[src/rtl/bounce_sequence_monitor_if.sv]
// Sample/clear inputs and registered status outputs of the bounce sequence monitor.
// The master side drives the samples and the slave side is the monitor.
interface bounce_sequence_monitor_if #(
  parameter int CNT_W = 8
);
  logic             clear;
  logic             valid;
  logic [2:0]       n;
  logic             locked;
  logic             dir_up;
  logic [2:0]       expected_n;
  logic [CNT_W-1:0] bounce_count;
  logic             error_pulse;
  logic [CNT_W-1:0] error_count;
  logic             error_seen;

  modport master (
    output clear, valid, n,
    input  locked, dir_up, expected_n, bounce_count,
    input  error_pulse, error_count, error_seen
  );

  modport slave (
    input  clear, valid, n,
    output locked, dir_up, expected_n, bounce_count,
    output error_pulse, error_count, error_seen
  );
endinterface

[src/rtl/bounce_sequence_monitor.sv]
// Tracks a 0..7 up/down bounce counter, counts reversals and flags sequence breaks.
// 1-cycle latency, all outputs registered; no backpressure, valid=0 holds everything.
module bounce_sequence_monitor #(
  parameter int CNT_W = 8
) (
  input  logic                        clk,
  input  logic                        reset,
  bounce_sequence_monitor_if.slave    bus
);

  typedef enum logic [1:0] {
    IDLE    = 2'd0,
    ACQUIRE = 2'd1,
    LOCKED  = 2'd2
  } state_t;

  localparam logic [CNT_W-1:0] CNT_ONE = {{(CNT_W-1){1'b0}}, 1'b1};
  localparam logic [CNT_W-1:0] CNT_MAX = {CNT_W{1'b1}};

  state_t           state_q, state_d;
  logic [2:0]       last_n_q, last_n_d;
  logic             dir_up_q, dir_up_d;
  logic [2:0]       expected_q, expected_d;
  logic [CNT_W-1:0] bounce_q, bounce_d;
  logic             err_pulse_q, err_pulse_d;
  logic [CNT_W-1:0] err_cnt_q, err_cnt_d;
  logic             err_seen_q, err_seen_d;

  logic             step_legal;
  logic             step_match;

  // Next value along the current direction; the ends fold back instead of wrapping.
  function automatic logic [2:0] next_expected(input logic [2:0] last, input logic up);
    if (up) begin
      return (last == 3'd7) ? 3'd6 : last + 3'd1;
    end
    return (last == 3'd0) ? 3'd1 : last - 3'd1;
  endfunction

  function automatic logic [CNT_W-1:0] sat_inc(input logic [CNT_W-1:0] v);
    return (v == CNT_MAX) ? v : v + CNT_ONE;
  endfunction

  assign step_legal = ((last_n_q != 3'd7) && (bus.n == last_n_q + 3'd1)) ||
                      ((last_n_q != 3'd0) && (bus.n == last_n_q - 3'd1));
  assign step_match = (bus.n == expected_q);

  always_ff @(posedge clk or negedge reset) begin
    if (!reset) begin
      state_q     <= IDLE;
      last_n_q    <= 3'd0;
      dir_up_q    <= 1'b0;
      expected_q  <= 3'd0;
      bounce_q    <= '0;
      err_pulse_q <= 1'b0;
      err_cnt_q   <= '0;
      err_seen_q  <= 1'b0;
    end else begin
      state_q     <= state_d;
      last_n_q    <= last_n_d;
      dir_up_q    <= dir_up_d;
      expected_q  <= expected_d;
      bounce_q    <= bounce_d;
      err_pulse_q <= err_pulse_d;
      err_cnt_q   <= err_cnt_d;
      err_seen_q  <= err_seen_d;
    end
  end

  always_comb begin
    state_d = state_q;
    if (bus.clear) begin
      state_d = IDLE;
    end else if (bus.valid) begin
      case (state_q)
        IDLE:    state_d = ACQUIRE;
        ACQUIRE: state_d = step_legal ? LOCKED : ACQUIRE;
        LOCKED:  state_d = step_match ? LOCKED : ACQUIRE;
        default: state_d = IDLE;
      endcase
    end
  end

  always_comb begin
    last_n_d    = last_n_q;
    dir_up_d    = dir_up_q;
    expected_d  = expected_q;
    bounce_d    = bounce_q;
    err_pulse_d = 1'b0;
    err_cnt_d   = err_cnt_q;
    err_seen_d  = err_seen_q;
    if (bus.clear) begin
      last_n_d   = 3'd0;
      dir_up_d   = 1'b0;
      expected_d = 3'd0;
      bounce_d   = '0;
      err_cnt_d  = '0;
      err_seen_d = 1'b0;
    end else if (bus.valid) begin
      last_n_d = bus.n;
      case (state_q)
        ACQUIRE: begin
          if (step_legal) begin
            dir_up_d = (bus.n > last_n_q);
          end else begin
            err_pulse_d = 1'b1;
            err_cnt_d   = sat_inc(err_cnt_q);
            err_seen_d  = 1'b1;
          end
        end
        LOCKED: begin
          if (step_match) begin
            // Matching a sample taken at either end is a reversal.
            if (last_n_q == 3'd7) begin
              dir_up_d = 1'b0;
              bounce_d = sat_inc(bounce_q);
            end else if (last_n_q == 3'd0) begin
              dir_up_d = 1'b1;
              bounce_d = sat_inc(bounce_q);
            end
          end else begin
            err_pulse_d = 1'b1;
            err_cnt_d   = sat_inc(err_cnt_q);
            err_seen_d  = 1'b1;
          end
        end
        default: ;
      endcase
      expected_d = (state_d == LOCKED) ? next_expected(last_n_d, dir_up_d) : 3'd0;
    end
  end

  assign bus.locked       = (state_q == LOCKED);
  assign bus.dir_up       = dir_up_q;
  assign bus.expected_n   = expected_q;
  assign bus.bounce_count = bounce_q;
  assign bus.error_pulse  = err_pulse_q;
  assign bus.error_count  = err_cnt_q;
  assign bus.error_seen   = err_seen_q;

endmodule

[src/flat_wrapper.sv]
// flat-port wrapper written by rule: the top's interface ports become plain ports
module bounce_sequence_monitor_flat 
#(
  parameter int CNT_W = 8
)
  (clk, reset, bus_clear, bus_valid, bus_n, bus_locked, bus_dir_up, bus_expected_n, bus_bounce_count, bus_error_pulse, bus_error_count, bus_error_seen);
  bounce_sequence_monitor_if #(.CNT_W(CNT_W)) bus_i ();
  input  logic clk;
  input  logic reset;
  input wire logic [$bits(bus_i.clear)-1:0] bus_clear;
  input wire logic [$bits(bus_i.valid)-1:0] bus_valid;
  input wire logic [$bits(bus_i.n)-1:0] bus_n;
  output wire logic [$bits(bus_i.locked)-1:0] bus_locked;
  output wire logic [$bits(bus_i.dir_up)-1:0] bus_dir_up;
  output wire logic [$bits(bus_i.expected_n)-1:0] bus_expected_n;
  output wire logic [$bits(bus_i.bounce_count)-1:0] bus_bounce_count;
  output wire logic [$bits(bus_i.error_pulse)-1:0] bus_error_pulse;
  output wire logic [$bits(bus_i.error_count)-1:0] bus_error_count;
  output wire logic [$bits(bus_i.error_seen)-1:0] bus_error_seen;
  assign bus_i.clear = bus_clear;
  assign bus_i.valid = bus_valid;
  assign bus_i.n = bus_n;
  assign bus_locked = bus_i.locked;
  assign bus_dir_up = bus_i.dir_up;
  assign bus_expected_n = bus_i.expected_n;
  assign bus_bounce_count = bus_i.bounce_count;
  assign bus_error_pulse = bus_i.error_pulse;
  assign bus_error_count = bus_i.error_count;
  assign bus_error_seen = bus_i.error_seen;
  bounce_sequence_monitor #(.CNT_W(CNT_W)) u_core (.clk(clk), .reset(reset), .bus(bus_i));
endmodule
[config.mk]
export PLATFORM = ihp-sg13g2
export DESIGN_NAME = bounce_sequence_monitor_flat
export DESIGN_NICKNAME = d
export VERILOG_FILES = /design/src/rtl/bounce_sequence_monitor_if.sv /design/src/rtl/bounce_sequence_monitor.sv /design/src/flat_wrapper.sv
export SDC_FILE = /design/constraint.sdc
export NUM_CORES = 1
export LEC_CHECK = 0
export ABC_AREA = 1
export CORE_MARGIN = 20
export CORE_UTILIZATION = 60
export DETAILED_ROUTE_END_ITERATION = 8
export DONT_BUFFER_PORTS = 1
export GPL_TIMING_DRIVEN = 1
export HOLD_SLACK_MARGIN = 0.02
export PLACE_DENSITY = 0.79
export SLEW_MARGIN = 20
export SYNTH_ARGS = -nofsm -noshare
export SYNTH_HDL_FRONTEND = slang
export SYNTH_SLANG_ARGS = --single-unit
export TNS_END_PERCENT = 5
[constraint.sdc]
create_clock -name clk -period 1.7 [get_ports clk]
set_input_delay 0.085 -clock clk [delete_from_list [all_inputs] [get_ports clk]]
set_output_delay 0.085 -clock clk [all_outputs]
set_load 0.02 [all_outputs]
==> results.sh <==
export IMPL_fp_dieW_um=108.8
export IMPL_ioPinCount=30
export IMPL_die_y_um=108.8
export IMPL_wl_per_cell_um=22.09
export IMPL_grt_max_degree=28
export IMPL_port_buffers=0
export IMPL_cp_top_family="simple AND/OR/NAND/NOR gates"
export IMPL_cts_buffers_inserted=5
export IMPL_ys_ff_latch=27
export IMPL_dp_cells=208
export IMPL_cp_slowest_cell="dfrbpq_1"
export IMPL_cp_common_cell="nand2_1"
export IMPL_numClockSinks=27
export IMPL_clk_path_buf_depth=2
export IMPL_clk_latency_ps=220
export IMPL_grt_pass1_wl_mm=7.848
export IMPL_slew_viol_final=0
export IMPL_crit_fanout=8
export IMPL_dp_hpwl_mm=3.618
export IMPL_fillers=221
export IMPL_yosysMostFrequentCell="nand2_1"
export IMPL_drive_gt1_share_pct=10.18
export IMPL_cp_num_buf_inv=0
export IMPL_startpoint="u_core.last_n_q[0]$_DFFE_PN0P_"
export IMPL_synth_top_area_share_pct=46.52
export IMPL_via_per_inst=5.965
export IMPL_setup_total_negative_slack_ps=0
export IMPL_clkTransAtPathRegs_ps=80
export IMPL_drcViolationCount=0
export IMPL_criticalPathCategory="flip-flop to flip-flop"
export IMPL_dieArea_sq_mm=0.01185
export IMPL_ys_warn_count=1
export IMPL_fin_cells=226
export IMPL_ys_top_cells_by_area="dfrbpq_1 (47%), nand2_1 (12%), nor2_1 (6.4%)"
export IMPL_worstMarginPinSlew_ps=243.8
export IMPL_post_route_min_period_ps=1438
export IMPL_fmax_ghz=0.6954
export IMPL_gr_usage_all_layers_pct=5.844
export IMPL_drt_pass1_iter_count=4
export IMPL_synth_cell_types=22
export IMPL_gp_congestion=0.5274
export IMPL_gr_total_overflow=0
export IMPL_antenna_found_initial=0
export IMPL_maxCapViolations=0
export IMPL_total_power_mw=1.176
export IMPL_syn_nets=215
export IMPL_start_util_pct=64.46
export IMPL_slew_headroom_pct=90.28
export IMPL_rsz0062_at_grt="no"
export IMPL_coreArea_sq_mm=0.004411
export IMPL_row_count=17
export IMPL_dpl_cell_area_sq_mm=0.002827
export IMPL_synth_top_cell_by_area="dfrbpq_1"
export IMPL_tapCellCount=0
export IMPL_drv_fanout=0
export IMPL_hold_violations=0
export IMPL_via_count=1348
export IMPL_critPathMaxStageDelay_ps=280
export IMPL_synth_commonest_cells="nand2_1 (46), dfrbpq_1 (27), inv_1 (25), nor2_1 (25), nand3_1 (18)"
export IMPL_cts_root_buf="buf_2"
export IMPL_diodes=0
export IMPL_hold_start="bus_clear"
export IMPL_first_iter_violations=86
export IMPL_setup_violations=0
export IMPL_htreeDepth=2
export IMPL_cp_required_ps=1800
export IMPL_path_cells="nand3_1 > nand2_1 > nand2_1 > nand3_1 > nand2_2 > o21ai_1 > nand2_2 > nand2_2 > nand2_1 > nand2_1"
export IMPL_end_kind="flip-flop"
export IMPL_ant_nets=0
export IMPL_cts_tree="done"
export IMPL_clock_skew_ps=10.78
export IMPL_finish_instance_area_sq_mm=0.003019
export IMPL_vdd_drop_max_v=0.003485
export IMPL_area_delta_synth_final_pct=6.190
export IMPL_wirelength_mm=4.993
export IMPL_r2r_start="u_core.last_n_q[0]$_DFFE_PN0P_"
export IMPL_nets=234
export IMPL_syn_avg_cell_area_sq_um=13.67
export IMPL_syn_area_sq_mm=0.002843
export IMPL_leakagePower_nw=100.3
export IMPL_hold_path_class="input pin to flip-flop"
export IMPL_ys_seq_area_share_pct=46.52
export IMPL_start_kind="flip-flop"
export IMPL_period_share_pct=84.59
export IMPL_first_global_vias=1285
export IMPL_pwr_density_cell_mw_per_mm2=389.7
export IMPL_synthCells=208
export IMPL_synth_main_ff_cell="dfrbpq_1"
export IMPL_worstPathArrival_ps=1540
export IMPL_status="finished clean"
==> per-stage QoR <==
stage          utilization (%)  hold WS (ps)  setup slack [ps]
4_1_cts                  67.09         20.58             266.8
6_report                 68.45         54.91             261.9
3_5_place_dp             64.09         152.6             288.0
2_1_floorplan                -         166.4             490.4
3_3_place_gp             64.09         147.1             361.9
5_1_grt                  68.45         64.12             119.6
==> worst reg2reg max path, delay by kind of cell (launching register included) <==
| family | cells | stage delay [ps] |
|---|---|---|
| DFF | 1 | 280 |
| and+or+nand+nor | 9 | 870 |
| AOI/OAI and AO/OA | 1 | 190 |
==> sequential cells by signal, summed over array words and instances (netlist names) <==
name and count:
u_core.bus.bounce_count 8, u_core.bus.dir_up 1, u_core.bus.error_count 8, u_core.bus.error_pulse 1, u_core.bus.error_seen 1, u_core.bus.expected_n 3, u_core.last_n_q 3, u_core.state_q 2
==> what timing repair did <==
item	4_1_cts	5_1_grt
resized for setup	0	0
hold endpoints to repair	43	1
endpoints found under the setup margin	0	0
setup buffers	0	0
hold buffers	5	1
==> layer usage <==
metal / global-route usage, % / vias to the layer above / routed length (um)
Metal5: 0 / - / 0
Metal4: 0 / 0 / 112
Metal3: 9.827 / 32 / 2383
Metal2: 14.04 / 595 / 2497
Metal1: - / 721 / -
==> kinds of logic (layout without fill, tap and decap cells) <==
logic type / Yosys count / count (layout) / share of synthesized area, %
AOI/OAI and AO/OA: 26 / 26 / 8.869
xor gates and xnor gates: 6 / 6 / 3.063
buffers and inverters: 30 / 48 / 6.637
DFF: 27 / 27 / 46.52
and+or+nand+nor: 119 / 119 / 34.91
==> path summary, 6_finish.rpt <==
check                      slack, ps  cells after the start                                      to
max                              260                     10   u_core.bus.error_count[3]$_DFFE_PN0P_
min                               50                      3    u_core.bus.expected_n[1]$_DFFE_PN0P_
max reg2reg                      260                     10   u_core.bus.error_count[3]$_DFFE_PN0P_
min reg2reg                      350                      2             u_core.state_q[1]$_DFF_PN0_
max in group asynchronous        770                      3  u_core.bus.bounce_count[3]$_DFFE_PN0P_
min in group asynchronous        570                      2          u_core.last_n_q[0]$_DFFE_PN0P_
==> power breakdown <==
part           total [mW]  internal, mW  switching (mW)
combinational      0.0995        0.0378          0.0617
sequential          0.891         0.874          0.0164
clock               0.186        0.0609           0.125
==> cells in the final DEF (no fill, tap or decap) <==
| cell | synthesis | routed |
|---|---|---|
| nand2_1 | 46 | 46 |
| dfrbpq_1 | 27 | 27 |
| inv_1 | 25 | 26 |
| nor2_1 | 25 | 25 |
| nand3_1 | 18 | 18 |
| a21oi_1 | 11 | 11 |
| o21ai_1 | 11 | 11 |
| nor3_1 | 10 | 10 |
| buf_1 | 2 | 9 |
| nand2_2 | 7 | 7 |
| xnor2_1 | 6 | 6 |
| dlygate4sd3_1 | 0 | 6 |
| buf_2 | 0 | 5 |
| nor2_2 | 4 | 4 |
| nor2b_1 | 3 | 3 |
| nand2b_1 | 2 | 2 |
| inv_2 | 2 | 2 |
| a21oi_2 | 2 | 2 |
| nor3_2 | 2 | 2 |
| a22oi_1 | 1 | 1 |
| nor2b_2 | 1 | 1 |
| and3_1 | 1 | 1 |
| a21o_1 | 1 | 1 |
==> final cells by class <==
cell class,instances,area (sq um),area share [%]
flip-flops and latches,27,1323,43.81
multi-input cells,151,1332,44.11
clock buffers,5,45.36,1.502
repair buffers,15,163.3,5.409
clock inverters,1,5.443,0.1803
inverters,27,150.6,4.988
Note: power is estimated with default switching activity, not from simulation.
